[src/rtl/lab3_pkg.sv]
// rtl/lab3_pkg.sv - shared types and helpers for the lab3 Horner evaluator
// Purpose: FSM state enum and the coefficient-slice helper used by the
//          lab3 polynomial units.
// Ports:   none (package).
package lab3_pkg;

    typedef enum logic {
        IDLE = 1'b0,
        CALC = 1'b1
    } state_t;

    // LSB position of coefficient k inside the packed coefficient bus.
    function automatic int coef_lsb(input int k, input int width);
        return k * width;
    endfunction

endpackage

[src/rtl/lab3_mac.sv]
// rtl/lab3_mac.sv - combinational signed multiply-add with overflow detect
// Purpose: sum = acc*x + c, evaluated exactly at OUTW+WIDTH+1 bits and
//          wrapped to OUTW bits; o_ovf flags a result outside signed OUTW.
// Ports:   i_acc  [OUTW]  signed accumulator
//          i_x    [WIDTH] signed multiplier
//          i_c    [WIDTH] signed addend
//          o_sum  [OUTW]  wrapped signed result
//          o_ovf          exact result did not fit in OUTW bits
module lab3_mac #(
    parameter int WIDTH = 8,
    parameter int OUTW  = 16
) (
    input  logic signed [OUTW-1:0]  i_acc,
    input  logic signed [WIDTH-1:0] i_x,
    input  logic signed [WIDTH-1:0] i_c,
    output logic signed [OUTW-1:0]  o_sum,
    output logic                    o_ovf
);

    localparam int FW = OUTW + WIDTH + 1;

    logic signed [FW-1:0]  w_acc_ext;
    logic signed [FW-1:0]  w_x_ext;
    logic signed [FW-1:0]  w_c_ext;
    logic signed [FW-1:0]  w_full;
    logic        [WIDTH+1:0] w_top;

    // Operands are extended to the full width so the product and sum are
    // exact; the truncated FW-bit product equals the true one.
    assign w_acc_ext = {{(WIDTH + 1){i_acc[OUTW-1]}}, i_acc};
    assign w_x_ext   = {{(OUTW + 1){i_x[WIDTH-1]}}, i_x};
    assign w_c_ext   = {{(OUTW + 1){i_c[WIDTH-1]}}, i_c};
    assign w_full    = w_acc_ext * w_x_ext + w_c_ext;

    // Result fits in OUTW bits only if the bits above the OUTW sign bit are
    // all copies of it.
    assign w_top = w_full[FW-1:OUTW-1];
    assign o_sum = w_full[OUTW-1:0];
    assign o_ovf = ~((&w_top) | ~(|w_top));

endmodule

[src/rtl/lab3_horner_mc.sv]
// rtl/lab3_horner_mc.sv - multicycle polynomial evaluator using Horner's rule
// Purpose: y = sum(coef[k]*x^k), one shared multiply-add per cycle, with a
//          start/rdy handshake, busy indication and sticky overflow flag.
// Ports:   clk    rising-edge clock
//          rst    asynchronous active-low reset
//          start  request, sampled only in IDLE
//          x      [WIDTH] signed operand, latched on accepted start
//          coef   [(DEG+1)*WIDTH] coef[k] at bits k*WIDTH +: WIDTH
//          y      [OUTW] signed result, held until next completion
//          rdy    one-cycle pulse when y is updated
//          busy   high while calculating
//          ovf    overflow flag of last result, held with y
module lab3_horner_mc
    import lab3_pkg::*;
#(
    parameter int WIDTH = 8,
    parameter int DEG   = 3,
    parameter int OUTW  = 16
) (
    input  logic                         clk,
    input  logic                         rst,
    input  logic                         start,
    input  logic signed [WIDTH-1:0]      x,
    input  logic [(DEG+1)*WIDTH-1:0]     coef,
    output logic signed [OUTW-1:0]       y,
    output logic                         rdy,
    output logic                         busy,
    output logic                         ovf
);

    localparam int CNTW  = (DEG < 1) ? 1 : $clog2(DEG + 1);
    localparam bit MULTI = (DEG >= 1);

    state_t                      r_state;
    state_t                      w_next_state;
    logic signed [WIDTH-1:0]     r_x;
    logic [(DEG+1)*WIDTH-1:0]    r_coef;
    logic signed [OUTW-1:0]      r_acc;
    logic [CNTW-1:0]             r_cnt;
    logic                        r_ovf_int;
    logic signed [OUTW-1:0]      r_y;
    logic                        r_rdy;
    logic                        r_ovf;

    logic                        w_accept;
    logic                        w_busy;
    logic                        w_last;
    logic signed [WIDTH-1:0]     w_ctop;
    logic signed [WIDTH-1:0]     w_c;
    logic signed [OUTW-1:0]      w_sum;
    logic                        w_step_ovf;

    // Highest coefficient comes straight from the input bus: it seeds the
    // accumulator in the same edge that latches the operands.
    assign w_ctop = coef[coef_lsb(DEG, WIDTH) +: WIDTH];

    always_comb begin
        w_c = '0;
        for (int k = 0; k <= DEG; k++) begin
            if (r_cnt == CNTW'(k)) begin
                w_c = r_coef[coef_lsb(k, WIDTH) +: WIDTH];
            end
        end
    end

    lab3_mac #(
        .WIDTH (WIDTH),
        .OUTW  (OUTW)
    ) u_mac (
        .i_acc (r_acc),
        .i_x   (r_x),
        .i_c   (w_c),
        .o_sum (w_sum),
        .o_ovf (w_step_ovf)
    );

    always_ff @(posedge clk or negedge rst) begin
        if (!rst) begin
            r_state <= IDLE;
        end else begin
            r_state <= w_next_state;
        end
    end

    always_comb begin
        w_next_state = r_state;
        w_accept     = 1'b0;
        w_busy       = 1'b0;
        w_last       = 1'b0;
        case (r_state)
            IDLE: begin
                if (start) begin
                    w_accept = 1'b1;
                    // Degree 0 needs no steps and completes from IDLE.
                    if (MULTI) begin
                        w_next_state = CALC;
                    end
                end
            end
            CALC: begin
                w_busy = 1'b1;
                if (r_cnt == '0) begin
                    w_last       = 1'b1;
                    w_next_state = IDLE;
                end
            end
            default: w_next_state = IDLE;
        endcase
    end

    always_ff @(posedge clk or negedge rst) begin
        if (!rst) begin
            r_x       <= '0;
            r_coef    <= '0;
            r_acc     <= '0;
            r_cnt     <= '0;
            r_ovf_int <= 1'b0;
            r_y       <= '0;
            r_rdy     <= 1'b0;
            r_ovf     <= 1'b0;
        end else begin
            r_rdy <= 1'b0;
            if (w_accept) begin
                r_x       <= x;
                r_coef    <= coef;
                r_acc     <= OUTW'(w_ctop);
                r_cnt     <= CNTW'(DEG - 1);
                r_ovf_int <= 1'b0;
                if (!MULTI) begin
                    r_y   <= OUTW'(w_ctop);
                    r_ovf <= 1'b0;
                    r_rdy <= 1'b1;
                end
            end
            if (w_busy) begin
                r_acc     <= w_sum;
                r_ovf_int <= r_ovf_int | w_step_ovf;
                r_cnt     <= r_cnt - CNTW'(1);
                if (w_last) begin
                    r_y   <= w_sum;
                    r_ovf <= r_ovf_int | w_step_ovf;
                    r_rdy <= 1'b1;
                end
            end
        end
    end

    assign y    = r_y;
    assign rdy  = r_rdy;
    assign busy = w_busy;
    assign ovf  = r_ovf;

endmodule

[config.mk]
export PLATFORM = asap7
export DESIGN_NAME = lab3_horner_mc
export DESIGN_NICKNAME = d
export VERILOG_FILES = /design/src/rtl/lab3_pkg.sv /design/src/rtl/lab3_mac.sv /design/src/rtl/lab3_horner_mc.sv
export SDC_FILE = /design/constraint.sdc
export NUM_CORES = 1
export LEC_CHECK = 0
export ABC_AREA = 0
export BUFFER_PORTS_ARGS = -buffer_cell BUFx3_ASAP7_75t_R
export CAP_MARGIN = 20
export CORE_MARGIN = 1
export CORE_UTILIZATION = 35
export CORNER = TC
export CTS_CLUSTER_DIAMETER = 8
export CTS_CLUSTER_SIZE = 25
export DETAILED_ROUTE_END_ITERATION = 10
export GPL_ROUTABILITY_DRIVEN = 0
export SKIP_CTS_REPAIR_TIMING = 1
export SLEW_MARGIN = 40
export SYNTH_ARGS = -nofsm -noshare
export SYNTH_HDL_FRONTEND = slang
export SYNTH_SLANG_ARGS = --single-unit
[constraint.sdc]
# times in ps, capacitances in fF
create_clock -name clk -period 839 [get_ports clk]
set_input_delay 167.8 -clock clk [delete_from_list [all_inputs] [get_ports clk]]
set_output_delay 167.8 -clock clk [all_outputs]
set_load 2 [all_outputs]
==> results of run 1 <==
-- cell type report --
cell class / count / area, um2 / share of cell area (%)
clock buffers: 10 / 1.12 / 0.744
inverters: 233 / 10.2 / 6.76
repair buffers: 188 / 17.2 / 11.4
well taps: 140 / 4.08 / 2.71
tie cells: 78 / 3.41 / 2.26
flip-flops and latches: 78 / 29.6 / 19.6
clock inverters: 6 / 0.846 / 0.561
multi-input cells: 695 / 84.4 / 55.9
-- sequential cells by signal, summed over array words and instances (netlist names) --
signal and cells:
r_acc 16, r_ovf_int 1, rdy 1, y 16, r_coef 32, r_state 1
r_cnt 2, r_x 8, ovf 1
-- how the worst max path moves through the flow --
stage,to,slack (ps),cells after the start
global route,ovf$_DFFE_PN0P_,-52,27
floorplan,ovf$_DFFE_PN0P_,-48,24
global placement,ovf$_DFFE_PN0P_,-31,23
detailed placement,ovf$_DFFE_PN0P_,-39,22
finish,ovf$_DFFE_PN0P_,-24,21
CTS,ovf$_DFFE_PN0P_,-46,22
-- cell families after synthesis --
group / synth area share, %
AOI/OAI and AO/OA: 12.9
xor gates and xnor gates: 10.8
DFF: 23.0
adders and majority gates: 19.0
other: 0.0340
buffers and inverters: 11.5
and+or+nand+nor: 22.8
-- synth_stat cells, types with 2 or more instances --
| cell type | number | area, um2 |
|---|---|---|
| XOR2x2 | 27 | 4.33 |
| BUFx4f | 2 | 0.233 |
| AND2x2 | 45 | 3.94 |
| FAx1 | 109 | 22.2 |
| MAJx2 | 17 | 2.23 |
| AO32x1 | 7 | 0.816 |
| DFFASRHQNx1 | 78 | 29.6 |
| OR5x1 | 2 | 0.233 |
| OA21x2 | 21 | 2.14 |
| OAI21x1 | 9 | 1.05 |
| NAND2x1 | 44 | 3.85 |
| BUFx6f | 4 | 0.583 |
| AOI21x1 | 8 | 0.933 |
| OA22x2 | 4 | 0.583 |
| OR4x1 | 3 | 0.306 |
| XNOR2x2 | 53 | 8.50 |
| INVx1 | 233 | 10.2 |
| AND4x1 | 4 | 0.408 |
| OR3x1 | 16 | 1.40 |
| OR2x2 | 36 | 3.15 |
| BUFx3 | 3 | 0.262 |
| AO221x1 | 13 | 1.90 |
| BUFx2 | 49 | 3.57 |
| OA211x2 | 17 | 1.98 |
| AND3x1 | 19 | 1.66 |
| NOR2x1 | 152 | 13.3 |
| XNOR2x1 | 6 | 1.05 |
| AO21x1 | 71 | 6.21 |
| NOR3x1 | 2 | 0.321 |
-- stage by stage --
| step | area [um2] | hold WS [ps] |
|---|---|---|
| final | 151 | 69.0 |
| after global routing | 151 | 70.7 |
| after CTS | 148 | 69.2 |
| after detailed placement | 146 | 70.1 |
| after global placement | 146 | 69.5 |
| after floorplan | 133 | 68.0 |
-- routing by layer --
metal  wire (um)  share of wire [%]
M6             0                  0
M4           165                6.1
M2           981                 37
M3          1490                 56
M7             0                  0
M5            42                1.6
-- worst max-delay path, stage by stage (launching register included) --
cell and delay (ps):
DFFASRHQNx1 77, BUFx2 35, AND2x2 21, AO21x1 22, OA21x2 28, FAx1 65
FAx1 72, XOR2x2 39, FAx1 80, XOR2x2 49, FAx1 29, OR2x2 31
OA21x2 24, AO32x1 32, AO32x1 41, AO221x1 42, AO21x1 25, AND2x2 23
XNOR2x2 26, OR5x1 37, OA22x2 31, OA22x2 27
==> reports/metrics.cfg, run 1 <==
[finish]
nets=1435
mostFrequentLayoutCells=INVx1, BUFx3, NOR2x1, FAx1
antennaDiodeCount=0
fin_cells=1428
fillerInstances=1868
final_common_cell=INVx1
area_growth_pct=17.1
utilization_pct=41.7
drive_gt1_share_pct=33.5

[floorplan]
chipHeight_um=21.2
die_w_um=21.2
num_rows=70
core_area_um2=361
dieArea_um2=449
start_util_pct=35.7
ioPinCount=62

[run_status]
status=finished, violations left
violations=setup timing

[clock_network]
cts.sinks=78
cts.path.max_buffers=2
path_clk_slew_ps=29
htree_levels=3
cts_tree=done
cts_inserted_buffers=9
clkLatencyLatePin_ps=68
root_buffer=BUFx4

[sta]
maxSlewViolCount=0
setup-tns-final_ps=-45.3
fin_crit_ps=863
worst_pin_slew_ps=127
finalHoldViolCount=0
timing.fmax_mhz=1160
rsz0062_at_grt=yes
setup_violations=2
finalCritPeriodShare_pct=103
layout_setup_ws_ps=-24.1
relSlewSlack_pct=60.3
final.setup_skew_ps=5.57

[worst_setup_path]
crit_path_end_kind=flop
r2r_cells=21
r2r-start=r_cnt[0]$_DFFE_PN0P_
start_kind=flop
critPathArrivalTime_ps=926
rr_endpoint=ovf$_DFFE_PN0P_
worstSetupPathType=flop to flop
r2r_slack_ps=-24
critPathRequiredTime_ps=902
startpoint=r_cnt[0]$_DFFE_PN0P_
path_max_fanout=5

[logic_synthesis]
yosysUniqueCellTypes=40
synthArstFlopShare_pct=100
ys_seq_area_share_pct=23.0
syn_area_um2=129
avgSynthCellArea_um2=0.121
synthCells=1065
synth_warnings=1
synth_ff_type=DFFASRHQNx1
synth-seq-cells=78

[placed_design]
port_buffers=61
dp_slack_ps=-39.1
place_inst=1390
hpwl_um=2210

[grt]
grt_first_pass_wirelength_um=4380
grt_use_total_pct=7.48
grt_pass1_vias=8818
use_m2_pct=16.5
use_m3_pct=16.8
grt_max_degree=53
grtUsagem4_pct=1.41
gr-total-overflow=0
top_usage_layer=M3

[detailed_routing]
drt_iter0_drc=212
dr.pass1.iters=4
wl_um=2680
postRouteAntennaNets=0
via_per_inst=6.34
wl_per_cell_um=1.88
drc=0
vias=9052

[worst_hold_path]
hold_start=y[7]$_DFFE_PN0P_
hp-class=flop to flop
hold_depth=2
hold_end=y[7]$_DFFE_PN0P_

[job]
max_cap_violations=0

Power of run 1 is not shown: default switching activity piles up to over one toggle a cycle in this logic, so the estimate is an artifact.
==> inputs of run 2 (changes only) <==
Settings changed: ABC_AREA 0 to 1, CORE_ASPECT_RATIO set to 2.
==> reports/metrics.cfg, run 2 <==
[clock_network]
cts.sinks=78  ; unchanged
cts_tree=done  ; unchanged
clkLatencyLatePin_ps=57  ; was 68 ps
htree_levels=3  ; unchanged
path_clk_slew_ps=18  ; was 29 ps
cts_inserted_buffers=9  ; unchanged
root_buffer=BUFx8  ; was BUFx4
cts.path.max_buffers=2  ; unchanged

[worst_setup_path]
slowest_delay_ps=76  ; was 80 ps
critPathRequiredTime_ps=875  ; was 902 ps
r2r-start=r_cnt[0]$_DFFE_PN0P_  ; unchanged
r2r_slack_ps=3  ; was -24 ps
cpMaxStageDelayCell=DFFASRHQNx1  ; was FAx1
path_max_fanout=7  ; was 5
critPathArrivalTime_ps=871  ; was 926 ps
rr_endpoint=ovf$_DFFE_PN0P_  ; unchanged
crit_path_end_kind=flop  ; unchanged
worst-path-buf-inv=8  ; was 1
r2r_cells=28  ; was 21
path_common_cell=INVx1  ; was FAx1
worstSetupPathType=flop to flop  ; unchanged
start_kind=flop  ; unchanged
path_delay_family=adder cells  ; was compound AO/OA/AOI/OAI gates

[floorplan]
chipHeight_um=29.3  ; was 21.2 um
num_rows=100  ; was 70
die_w_um=15.7  ; was 21.2 um
core_area_um2=367  ; was 361 um2
start_util_pct=35.6  ; was 35.7%
ioPinCount=62  ; unchanged
dieArea_um2=460  ; was 449 um2

[detailed_routing]
wl_per_cell_um=2.15  ; was 1.88 um
dr.pass1.iters=4  ; unchanged
drt_iter0_drc=202  ; was 212
m2_length_um=816  ; was 981 um
drc=0  ; unchanged
wl_m4_um=128  ; was 165 um
vias=9120  ; was 9052
postRouteAntennaNets=0  ; unchanged
wl_um=3240  ; was 2680 um
via_per_inst=6.06  ; was 6.34
wl_m3_um=2120  ; was 1490 um

[placed_design]
dp_slack_ps=-25.2  ; was -39.1 ps
port_buffers=61  ; unchanged
hpwl_um=2850  ; was 2210 um
place_area_um2=148  ; was 146 um2

[logic_synthesis]
synth-seq-cells=78  ; unchanged
syn_area_um2=131  ; was 129 um2
synth_top_cells_by_count=INVx1, NOR2x1, FAx1, AO21x1, DFFASRHQNx1  ; was INVx1, NOR2x1, FAx1, DFFASRHQNx1, AO21x1
synth_top_area_share_pct=22.6  ; was 23.0%
ys_seq_area_share_pct=22.6  ; was 23.0%
yosysTopAreaCell=DFFASRHQNx1  ; unchanged
synth_ff_type=DFFASRHQNx1  ; unchanged
avgSynthCellArea_um2=0.116  ; was 0.121 um2
yosysUniqueCellTypes=34  ; was 40
synth_warnings=1  ; unchanged
synthCells=1125  ; was 1065
synthTopCellsByArea=DFFASRHQNx1, FAx1, NOR2x1  ; unchanged
synthArstFlopShare_pct=100  ; unchanged
synth.most_common_cell=INVx1  ; unchanged

[sta]
relSlewSlack_pct=38.0  ; was 60.3%
rsz0062_at_grt=yes  ; unchanged
fin_crit_ps=836  ; was 863 ps
finalHoldViolCount=0  ; unchanged
worst_pin_slew_ps=198  ; was 127 ps
maxSlewViolCount=0  ; unchanged
final.setup_skew_ps=3.75  ; was 5.57 ps
layout_setup_ws_ps=3.45  ; was -24.1 ps
finalCritPeriodShare_pct=99.6  ; was 103%
timing.fmax_mhz=1200  ; was 1160 MHz
setup_violations=0  ; was 2

[grt]
grt_use_total_pct=8.93  ; was 7.48%
grt_pass1_vias=9207  ; was 8818
gr-total-overflow=0  ; unchanged
grt_max_degree=54  ; was 53
grt_first_pass_wirelength_um=4990  ; was 4380 um

[finish]
drive_gt1_share_pct=21.5  ; was 33.5%
final_area_um2=152  ; was 151 um2
mostFrequentLayoutCells=INVx1, NOR2x1, BUFx3, FAx1  ; was INVx1, BUFx3, NOR2x1, FAx1
largest_register_ffs=32  ; unchanged
antennaDiodeCount=0  ; unchanged
largest_register=r_coef  ; unchanged
utilization_pct=41.3  ; was 41.7%
nets=1451  ; was 1435
area_growth_pct=15.9  ; was 17.1%
final_common_cell=INVx1  ; unchanged

[worst_hold_path]
hold_start=r_coef[14]$_DFFE_PN0P_  ; was y[7]$_DFFE_PN0P_
hp-class=flop to flop  ; unchanged
hold_end=r_coef[14]$_DFFE_PN0P_  ; was y[7]$_DFFE_PN0P_
hold_depth=2  ; unchanged

[job]
max_cap_violations=0  ; unchanged

[run_status]
status=finished, final reports clean  ; was finished, violations left

==> run 2: worst max-delay path by stage <==
stage                                    start              end  slack [ps]  cells after the start
after floorplan           r_cnt[0]$_DFFE_PN0P_  ovf$_DFFE_PN0P_           3                     28
after global placement    r_cnt[1]$_DFFE_PN0P_  ovf$_DFFE_PN0P_          -8                     25
after detailed placement  r_cnt[1]$_DFFE_PN0P_  ovf$_DFFE_PN0P_         -25                     25
after CTS                 r_cnt[1]$_DFFE_PN0P_  ovf$_DFFE_PN0P_         -25                     25
after global routing      r_cnt[0]$_DFFE_PN0P_  ovf$_DFFE_PN0P_         -32                     30
final                     r_cnt[0]$_DFFE_PN0P_  ovf$_DFFE_PN0P_           3                     28
==> run 2: cell families after synthesis <==
group                    count (synthesis)  share of synthesized area [%]
buffers and inverters                  353                           13.4
AND/OR/NAND/NOR                        324                           23.1
AO/OA/AOI/OAI                          196                           16.1
adder cells (fa/ha/maj)                112                           17.3
flip-flops                              78                           22.6
XOR/XNOR                                61                           7.49
other                                    1                         0.0334
==> run 2: worst reg2reg max path: cells and delay by family, from the launching register on <==
family	cells	stage delay (ps)
buffers and inverters	8	179
AOI/OAI and AO/OA	9	176
adders and majority gates	4	217
xor gates and xnor gates	2	81
and+or+nand+nor	5	87
DFF	1	76
==> run 2: metal layers <==
metal	track usage [%]	up-vias	part of all wire (%)
M7	0	-	0
M6	0	0	0
M5	3.42	0	5.4
M4	1.40	81	4.0
M3	24.1	357	65
M2	13.2	5292	25
M1	-	3390	-
==> run 2: final cells by class <==
class / count / area, um2
inverter: 300 / 13.2
multi-input combinational: 693 / 83.8
clock buffer: 11 / 1.85
timing repair buffer: 139 / 13.3
tie: 78 / 3.41
sequential: 78 / 29.6
clock inverter: 5 / 0.700
tap: 200 / 5.83
fill: 1900 / 216
==> run 2: metrics by stage <==
stage	hold WS, ps	TNS, ps	instances
floorplan	67.5	0	1202
detailed placement	69.7	-44.5	1474
CTS	69.7	-46.2	1490
finish	69.7	0	1504
global placement	69.6	-8.80	1470
global route	71.8	-59.3	1504
Power of run 2 is left out for the same reason.
